==> src/rtl/traffic_phase_controller_pkg.sv <==
// Shared encodings for the intersection controller: light codes, phase states,
// the side that gets green after a walk phase, and the state-to-lamp decode.
package traffic_phase_controller_pkg;

   typedef enum logic [1:0] {
      LIGHT_GREEN  = 2'b00,
      LIGHT_YELLOW = 2'b01,
      LIGHT_RED    = 2'b10
   } light_t;

   typedef enum logic [2:0] {
      ST_AG   = 3'd0,
      ST_AY   = 3'd1,
      ST_BG   = 3'd2,
      ST_BY   = 3'd3,
      ST_WALK = 3'd4
   } state_t;

   typedef enum logic {
      SIDE_A = 1'b0,
      SIDE_B = 1'b1
   } side_t;

   typedef struct packed {
      light_t la;
      light_t lb;
      logic   walk;
   } lamps_t;

   // Any state outside the legal set decodes to all-red so the lamps stay safe.
   function automatic lamps_t decode_lamps(input state_t st);
      lamps_t l;
      l.la   = LIGHT_RED;
      l.lb   = LIGHT_RED;
      l.walk = 1'b0;
      case (st)
         ST_AG:   l.la   = LIGHT_GREEN;
         ST_AY:   l.la   = LIGHT_YELLOW;
         ST_BG:   l.lb   = LIGHT_GREEN;
         ST_BY:   l.lb   = LIGHT_YELLOW;
         ST_WALK: l.walk = 1'b1;
         default: ;
      endcase
      return l;
   endfunction

endpackage

==> src/rtl/traffic_phase_controller_phase_timer.sv <==
// Shared phase timer: counts cycles spent in the current phase, clears when the
// phase changes and holds at MAX_COUNT-1 so a long idle green never wraps.
module traffic_phase_controller_phase_timer #(
   parameter int MAX_COUNT = 30,
   parameter int W         = $clog2(MAX_COUNT)
) (
   input  logic         clk,
   input  logic         reset,
   input  logic         clr,
   output logic [W-1:0] count
);

   localparam logic [W-1:0] COUNT_LAST = W'(MAX_COUNT - 1);

   logic [W-1:0] count_d;
   logic [W-1:0] count_q;

   always_comb begin
      count_d = count_q;
      if (clr) begin
         count_d = '0;
      end else if (count_q != COUNT_LAST) begin
         count_d = count_q + 1'b1;
      end
   end

   always_ff @(posedge clk) begin
      if (reset) begin
         count_q <= '0;
      end else begin
         count_q <= count_d;
      end
   end

   assign count = count_q;

endmodule

==> src/rtl/traffic_phase_controller.sv <==
// Two-street intersection sequencer with a latched pedestrian walk phase.
// Greens yield after MIN_GREEN when the own street is empty, or at MAX_GREEN for fairness.
module traffic_phase_controller
   import traffic_phase_controller_pkg::*;
#(
   parameter int MIN_GREEN     = 10,
   parameter int MAX_GREEN     = 30,
   parameter int YELLOW_CYCLES = 5,
   parameter int WALK_CYCLES   = 8
) (
   input  logic       clk,
   input  logic       reset,
   input  logic       TA,
   input  logic       TB,
   input  logic       P,
   output logic [1:0] LA,
   output logic [1:0] LB,
   output logic       walk,
   output logic [2:0] state_dbg
);

   localparam int TW = $clog2(MAX_GREEN);

   localparam logic [TW-1:0] MIN_LAST    = TW'(MIN_GREEN - 1);
   localparam logic [TW-1:0] MAX_LAST    = TW'(MAX_GREEN - 1);
   localparam logic [TW-1:0] YELLOW_LAST = TW'(YELLOW_CYCLES - 1);
   localparam logic [TW-1:0] WALK_LAST   = TW'(WALK_CYCLES - 1);

   state_t        state_d;
   state_t        state_q;
   logic          ped_pending_d;
   logic          ped_pending_q;
   side_t         next_side_d;
   side_t         next_side_q;
   logic [TW-1:0] timer;
   logic          want_a;
   logic          want_b;
   logic          enter_walk;
   lamps_t        lamps;

   traffic_phase_controller_phase_timer #(
      .MAX_COUNT (MAX_GREEN),
      .W         (TW)
   ) u_phase_timer (
      .clk   (clk),
      .reset (reset),
      .clr   (state_d != state_q),
      .count (timer)
   );

   assign want_a     = TB | ped_pending_q;
   assign want_b     = TA | ped_pending_q;
   assign enter_walk = (state_d == ST_WALK) && (state_q != ST_WALK);

   // State register together with the two flops that only move with it.
   always_ff @(posedge clk) begin
      if (reset) begin
         state_q       <= ST_AG;
         ped_pending_q <= 1'b0;
         next_side_q   <= SIDE_B;
      end else begin
         state_q       <= state_d;
         ped_pending_q <= ped_pending_d;
         next_side_q   <= next_side_d;
      end
   end

   always_comb begin
      state_d = state_q;
      case (state_q)
         ST_AG: begin
            if (want_a && (((timer >= MIN_LAST) && !TA) || (timer == MAX_LAST))) begin
               state_d = ST_AY;
            end
         end
         ST_AY: begin
            if (timer == YELLOW_LAST) begin
               state_d = ped_pending_q ? ST_WALK : ST_BG;
            end
         end
         ST_BG: begin
            if (want_b && (((timer >= MIN_LAST) && !TB) || (timer == MAX_LAST))) begin
               state_d = ST_BY;
            end
         end
         ST_BY: begin
            if (timer == YELLOW_LAST) begin
               state_d = ped_pending_q ? ST_WALK : ST_AG;
            end
         end
         ST_WALK: begin
            if (timer == WALK_LAST) begin
               state_d = (next_side_q == SIDE_A) ? ST_AG : ST_BG;
            end
         end
         default: state_d = ST_AG;
      endcase
   end

   // Clearing on walk entry wins, so a press on that same edge is dropped;
   // the green after the walk goes to the street that did not just have it.
   always_comb begin
      ped_pending_d = ped_pending_q;
      next_side_d   = next_side_q;
      if (enter_walk) begin
         ped_pending_d = 1'b0;
         next_side_d   = (state_q == ST_AY) ? SIDE_B : SIDE_A;
      end else if (P && (state_q != ST_WALK)) begin
         ped_pending_d = 1'b1;
      end
   end

   always_comb begin
      lamps     = decode_lamps(state_q);
      LA        = lamps.la;
      LB        = lamps.lb;
      walk      = lamps.walk;
      state_dbg = state_q;
   end

endmodule

==> config.mk <==
export PLATFORM = asap7
export DESIGN_NAME = traffic_phase_controller
export DESIGN_NICKNAME = d
export VERILOG_FILES = /design/src/rtl/traffic_phase_controller_pkg.sv /design/src/rtl/traffic_phase_controller_phase_timer.sv /design/src/rtl/traffic_phase_controller.sv
export SDC_FILE = /design/constraint.sdc
export NUM_CORES = 1
export LEC_CHECK = 0
export BUFFER_PORTS_ARGS = -buffer_cell BUFx2_ASAP7_75t_R
export CAP_MARGIN = 20
export CORE_MARGIN = 1.2
export CORE_UTILIZATION = 46
export CORNER = BC
export CTS_BUF_LIST = BUFx8_ASAP7_75t_R
export CTS_CLUSTER_DIAMETER = 20
export DETAILED_ROUTE_END_ITERATION = 10
export GPL_TIMING_DRIVEN = 0
export PLACE_DENSITY = 0.76
export SLEW_MARGIN = 20
export SYNTH_ARGS = -nofsm -noshare
export SYNTH_HDL_FRONTEND = slang
export SYNTH_SLANG_ARGS = --single-unit
export TNS_END_PERCENT = 10
==> constraint.sdc <==
# times in ps, capacitances in fF
create_clock -name clk -period 160 [get_ports clk]
set_input_delay 24 -clock clk [delete_from_list [all_inputs] [get_ports clk]]
set_output_delay 24 -clock clk [all_outputs]
set_load 5 [all_outputs]
# After elaboration in Yosys (flattened, before gate mapping)

Index checks and enable logic that the tools add are counted.
W data, S select, Z words.

$add $sub $neg: 1
Order comparisons: 1
Eq/ne operators: 11
Multiplexer cells: 13
Bitwise operators: 2
Reductions and logical operators: 13

Operators by type and width:

| operator              | count |
|---|---|
| $mux W3               | 7 |
| $pmux W3 S5           | 1 |
| $eq A5 B3 Y1 const B  | 2 |
| $pmux W2 S2           | 2 |
| $eq A3 B2 Y1 const B  | 2 |
| $eq A3 B3 Y1 const B  | 2 |
| $logic_and A1 B1 Y1   | 6 |
| $add A5 B1 Y5 const B | 1 |
| $eq A5 B5 Y1 const B  | 1 |
| $ge A5 B4 Y1 const B  | 1 |
| $ne A5 B5 Y1 const B  | 1 |
| $reduce_or A2 Y1      | 2 |
| $eq A3 B1 Y1 const B  | 1 |
| $logic_not A3 Y1      | 1 |
| $ne A3 B3 Y1          | 1 |
| $ne A3 B3 Y1 const B  | 1 |
| $logic_not A1 Y1      | 2 |
| $logic_or A1 B1 Y1    | 2 |
| $mux W1               | 2 |
| $mux W2               | 1 |
| $or A1 B1 Y1          | 2 |

Flip-flop bits (word level): 10
Output and inout bits: 8
Logic and storage cells: 45

# Longest topological paths before layout

Gate-level depths: netlist (run 1).

Word-level depth: 9
Mapped depth: 6
Depth with buffers taken out: 5

# Cells and area by module

From an unflattened synthesis (run 1), not the netlist that was laid out.

Cells, all modules: 78
Area total of the unflattened synthesis: 9.098 µm²

Modules (own cells, without submodules):

| module                               | times used | cells an instance | area an instance (µm²) | seq. area each (µm²) |
|---|---|---|---|---|
| traffic_phase_controller             | 1          | 53                | 5.890                  | 1.458 |
| traffic_phase_controller_phase_timer | 1          | 25                | 3.208                  | 1.458 |

# Worst setup path before layout (run 1)

No wires, ideal clock.

Kind: register to register
Start: register state_q[1], in the netlist state_dbg[1]
End: register u_phase_timer.count_q[0], in the netlist u_phase_timer.count[0]
Library setup time: 15.2 ps
Arrival time: 164.2 ps
Required time: 144.8 ps
Setup slack: -19.4 ps
Cell stages (with the launch flop): 6
Path buffers: 0
Clock period less this slack: 179.4 ps
Cells stage by stage: DFFHQNx1 INVx1 OA211x2 AND3x1 AOI21x1 OA211x2

Word-level cells in the longest chain between the ends: 4

Ends and longest elaborated chain:

| element                              | line                                       | RTL |
|---|---|---|
| start, declared                      | traffic_phase_controller.sv:30             | `state_t state_q;` |
| start signal, assigned               | traffic_phase_controller.sv:62             | `state_q <= state_d;` |
| $eq A3 B3 Y1 (tied with other cells) | traffic_phase_controller.sv:70             | `case (state_q)` |
| $pmux W3 S5                          | traffic_phase_controller.sv:70             |  |
| $ne A3 B3 Y1 *                       | traffic_phase_controller.sv:47             | `.clr (state_d != state_q),` |
| $reduce_or A2 Y1 (no source line) *  | -                                          |  |
| end signal, assigned                 | traffic_phase_controller_phase_timer.sv:31 | `count_q <= count_d;` |
| end, declared                        | traffic_phase_controller_phase_timer.sv:16 | `logic [W-1:0] count_q;` |

Mark *: on every way between the ends. The rest lies on a longest branch, timed or not.
A chain may end at the register's enable or synchronous reset.

# Worst setup path in the final report (run 1)

Ends and elaborated chain as after synthesis.

==> impl_metrics.toml, run 1 <==
[outcome]
status = "complete, but fails checks"
violations = "negative setup slack"

[yosys]
yosys_most_used_dff = "DFFHQNx1"
synth.top_cells.by_count = "10 x DFFHQNx1, 10 x INVx1, 9 x AND3x1, 7 x NOR2x1"
synth.area.top_cells = "DFFHQNx1 27%, AND3x1 7.4%, NOR2x1 5.7%"
yosysWarnings = 1
ys_ff_latch = 10
synth_fp_nets = 94
yosys.area.top_type_share_pct = 27.2
syn_avg_cell_area_um2 = 0.120
synth_cell_types = 27
syn_inst = 89
synth_area_leader_cell = "DFFHQNx1"
ys_seq_area_share_pct = 27.2
synth-async-reset-ratio_pct = 0
synth_area_um2 = 10.7

[floorplanning]
core_um2 = 21.8
fp.dieW_um = 7.22
dieArea_um2 = 52.2
rows = 17
start_util_pct = 49.1
ios = 13
dieHeight_um = 7.22

[drt]
wl_per_cell_um = 1.42
m4_length_um = 11
viasPerCell = 6.02
first_iter_violations = 12
m3_length_um = 103
antenna_left = 0
drc = 0
drtPass1Iterations = 3
routedLengthm2_um = 83
vias = 879
routed_wirelength_um = 208

[grt]
grt_usage_pct = 5.42
grt-ovfl-total = 0
grt_pass1_vias = 863
grt_pass1_wl_um = 359
grt_max_degree = 11

[sta]
finalSetupViolCount = 8
rsz0062_at_grt = "true"
hold_viol = 0
slew_headroom_pct = 88.9
finalCriticalPeriod_ps = 165
drv_slew = 0
post-route-period-util_pct = 103
holdWs_ps = 3.12
fin_worst_skew_ps = 0.754
fmax_ghz = 6.07
tightest_slew_ps = 35.5
fin_ws_ps = -4.68

[place]
io_buffers = 12
hpwl_um = 150
dp_slack_ps = -12.3
routabilityCongestion = 0.455

[clocking]
cts_tree = "built"
clock_path_buffers = 2
cts.sinks = 10
cts_hold_buf = 0
cts_buffers = 3
cts.root.buffer_cell = "BUFx8"
h-tree-depth = 1
path_clk_slew_ps = 9
clk_latency_ps = 32

[cells_and_area]
post-route-util_pct = 64.7
drive_gt1_share_pct = 49.1
syn_to_final_growth_pct = 31.9
fillCellCount = 113
multiInputGateArea_um2 = 6.84
nNetsFinal = 118
antennaDiodeCount = 0
seq_area_um2 = 2.96

[flow_run]
max_cap_viol_count = 0

[setup_path]
cp_max_fo = 6
cpMaxStageDelayCell = "DFFHQNx2"
r2r_start = "state_dbg[1]"
crit_type = "register to register"
cp.arrival_ps = 194
startpoint = "state_dbg[1]"
start_kind = "register"
reg2reg_depth = 5
cpPeakStageDelay_ps = 53
cpMostUsedCell = "OA211x2"
end_kind = "register"
cp_cell_sequence = "AND3x1 -> OA211x2 -> AND4x1 -> AOI21x1 -> OA211x2"
worstPathRequired_ps = 189
r2r-end = "u_phase_timer.count[0]"
rrSetupSlack_ps = -5

[worst_hold_path]
hold_end = "state_dbg[1]"
hp-class = "input pin to register"
hold_path_depth = 2
min_from = "reset"

[power]
power_uw = 296
p_per_area_nw_per_um2 = 21000
power.leakage_nw = 10.1
ir_drop_uv = 5730
## routing by layer
metal	vias to the layer above	part of all wire (%)	GRT usage (%)
M1	358	-	-
M2	470	40	12.0
M3	38	50	11.0
M4	13	5.3	1.39
M5	0	4.3	1.93
M6	0	0	0
M7	-	0	0
## flip-flops by register name, summed over array words and instances, names as in the netlist
name                 flops
next_side_q              1
u_phase_timer.count      5
ped_pending_q            1
state_dbg                3
## how the worst max path moves through the flow
stage,depth (start not counted),end
2_1_floorplan,6,u_phase_timer.count[4]
3_3_place_gp,5,u_phase_timer.count[3]
3_5_place_dp,5,u_phase_timer.count[3]
4_1_cts,5,u_phase_timer.count[0]
5_1_grt,5,u_phase_timer.count[3]
6_report,5,u_phase_timer.count[0]
## final cells by class
type | instances | share of cell area (%)
Multi-Input combinational cell | 64 | 48.5
Sequential cell | 10 | 21.0
Timing Repair Buffer | 18 | 10.0
Tap cell | 34 | 7.02
Clock buffer | 4 | 4.96
Buffer | 5 | 4.75
Inverter | 11 | 3.82
## repair_timing
action                     4_1_cts  5_1_grt
pin swaps                        5        1
setup endpoints to repair        9       10
hold endpoints to repair         0        0
setup buffers                    6        0
gates resized for setup          3        0
gates cloned                     1        0
## power breakdown
group          total [mW]  switching [mW]  leakage [nW]  internal (mW)
clock network       0.150          0.0371         0.609          0.112
logic              0.0460          0.0216          7.75         0.0243
registers           0.101         0.00205          1.72         0.0987
## metrics by stage
stage                     setup TNS [ps]  instances  area (um^2)
after floorplan                    -13.1         89         10.8
after global routing               -59.3        146         14.1
after detailed placement           -69.0        135         12.7
after CTS                          -18.6        146         14.1
after global placement             -66.5        135         12.7
final                              -23.4        146         14.1
## cells in the final DEF (no fill, tap or decap), types with 2 or more instances in the layout
master / netlist / final
BUFx2: 0 / 11
INVx1: 10 / 9
BUFx3: 1 / 8
AND3x1: 9 / 8
NOR2x1: 7 / 7
DFFHQNx1: 10 / 7
BUFx6f: 3 / 4
NAND2x1: 5 / 4
OA21x2: 4 / 4
OA211x2: 4 / 4
AOI21x1: 3 / 4
OAI21x1: 4 / 4
AO21x1: 5 / 4
AO32x1: 4 / 4
BUFx8: 0 / 4
NAND2x2: 2 / 3
AND4x1: 3 / 3
DFFHQNx2: 0 / 3
OR3x2: 2 / 2
OR4x1: 2 / 2
AO21x2: 1 / 2
XNOR2x2: 2 / 2
## worst max-delay path, delay by kind of cell (launching register included)
kind	cells	cell delay, ps
flops	1	53
simple gates	2	44
compound gates	3	63
## kinds of logic (layout without fill, tap and decap cells)
group	count (synthesis)	in the layout	share of synthesized area, %
flops	10	10	27.2
buf+inv	16	38	10.8
xor+xnor	3	3	4.63
simple gates	34	34	30.8
compound gates	26	27	26.6
No activity file was read; power rests on OpenSTA's default activity.
==> inputs of run 2 (changes only) <==
CTS_CLUSTER_DIAMETER = 8   (was 20)
SETUP_SLACK_MARGIN = 20.0   (was unset)
==> run 2 against run 1 <==
- the run still ends with negative setup slack unresolved
- global-route usage about the same
- sequential cell count unchanged
- clock skew about the same
- via count decreased by 0.23%
- non-clock buffer count unchanged
- power about the same
- hold slack got worse by 0.12 ps
- critical path depth increased by 1
- register-to-register slack about the same
- critical endpoint is now next_side_q
- largest cell class unchanged
==> impl_metrics.toml, run 2 (synthesis gave the netlist of run 1 again) <==
[outcome]
status = "complete, but fails checks"
violations = "negative setup slack"

[clocking]
clk_latency_ps = 32
cts.sinks = 10
cts_hold_buf = 0
h-tree-depth = 1
path_clk_slew_ps = 9
cts.root.buffer_cell = "BUFx8"
cts_tree = "built"
clock_path_buffers = 2
cts_buffers = 3

[drt]
first_iter_violations = 13
vias = 877
routed_wirelength_um = 204
m3_length_um = 101
m4_length_um = 13
wl_per_cell_um = 1.40
drc = 0
top_layer_used = "M5"
drtPass1Iterations = 3
routedLengthm2_um = 80
antenna_left = 0
viasPerCell = 6.01

[cells_and_area]
post-route-cell-area_um2 = 14.3
mostFrequentLayoutCells = "13 x BUFx3, 8 x AND3x1, 8 x INVx1"
antennaDiodeCount = 0
nNetsFinal = 118
multiInputGateArea_um2 = 6.84
drive_gt1_share_pct = 50.9
syn_to_final_growth_pct = 33.8
seq_area_um2 = 2.97
final_common_cell = "BUFx3"
largest_register_ff_count = 5
fillCellCount = 112

[setup_path]
cp_max_fo = 8
crit_type = "register to register"
worstPathRequired_ps = 188
end_kind = "register"
reg2reg_depth = 6
cp.arrival_ps = 192
cp_cell_sequence = "BUFx6f -> NAND2x2 -> OR3x2 -> OR4x1 -> OR2x2 -> AO21x2"
start_kind = "register"
cpPeakStageDelay_ps = 38
cpMaxStageDelayCell = "DFFHQNx1"

[floorplanning]
dieArea_um2 = 52.2
ios = 13
rows = 17
core_um2 = 21.8
fp.dieW_um = 7.22
start_util_pct = 49.1
dieHeight_um = 7.22

[sta]
tightest_slew_ps = 34.8
post-route-period-util_pct = 103
slew_headroom_pct = 89.1
fmax_ghz = 6.10
finalSetupViolCount = 7
rsz0062_at_grt = "true"
finalCriticalPeriod_ps = 164
hold_viol = 0
fin_worst_skew_ps = 0.731
fin_ws_ps = -4.05
drv_slew = 0

[grt]
grt_usage_pct = 5.41
grt-ovfl-total = 0
grt_pass1_wl_um = 360
grt_max_degree = 11
grt_pass1_vias = 867

[place]
io_buffers = 12
placed_area_um2 = 12.7
dp_slack_ps = -12.3
routabilityCongestion = 0.455
hpwl_um = 150

[worst_hold_path]
hold_path_depth = 2
hp-class = "input pin to register"

[power]
intPower_uw = 235
switching_share_pct = 20.6
p_comb_share_pct = 15.5
power.leakage_nw = 10.5
clock_power_share_pct = 50.5
p_per_area_nw_per_um2 = 20700
ir_drop_uv = 5750
p_seq_share_pct = 34.0
switching_power_uw = 60.9

[flow_run]
max_cap_viol_count = 0
[run 2: worst paths after layout]
check / slack [ps] / from / endpoint
max: -4 / u_phase_timer.count[1] / next_side_q
min: 3 / reset / state_dbg[1]
max reg2reg: -4 / u_phase_timer.count[1] / next_side_q
min reg2reg: 50 / next_side_q / next_side_q
[run 2: what timing repair did]
item                                    CTS  global route
resized for setup                        11             4
pin swaps                                 9             1
setup buffers                             6             0
gates cloned                              1             0
endpoints found under the setup margin   17            18
[run 2: critical path, delay by kind of cell, from the launching register on]
kind	cells	cell delay (ps)
flip-flops	1	38
buffers and inverters	1	17
AO/OA/AOI/OAI	1	16
AND/OR/NAND/NOR	4	88
[run 2: layer usage]
| layer | GRT usage [%] | vias to the layer above |
|---|---|---|
| M6 | 0 | 0 |
| M7 | 0 | - |
| M3 | 10.8 | 40 |
| M4 | 1.47 | 13 |
| M2 | 12.0 | 466 |
| M5 | 1.93 | 0 |
| M1 | - | 358 |
[run 2: final cells by class]
class | instances | share of cell area [%]
Inverter | 11 | 4.07
Tap cell | 34 | 6.92
Timing Repair Buffer | 18 | 10.9
Buffer | 5 | 4.68
Multi-Input combinational cell | 64 | 47.8
Sequential cell | 10 | 20.8
Clock buffer | 4 | 4.89
[run 2: stage by stage]
step	util (%)	setup TNS (ps)	hold WS, ps	cells	power [mW]
5_1_grt	65.6	-56.2	3.17	146	0.303
2_1_floorplan	-	-13.1	20.0	89	0.138
3_3_place_gp	58.2	-66.5	36.6	135	0.144
6_report	65.6	-17.4	3.00	146	0.296
3_5_place_dp	58.2	-69.0	36.8	135	0.144
4_1_cts	65.4	-17.7	3.25	146	0.297
[run 2: power groups by stage]
stage                     Clock, mW  Sequential, mW  Combinational, mW
after global routing          0.154           0.101             0.0479
after floorplan                   0           0.103             0.0352
after global placement            0           0.103             0.0407
after CTS                     0.150           0.101             0.0460
final                         0.150           0.101             0.0459
after detailed placement          0           0.103             0.0410
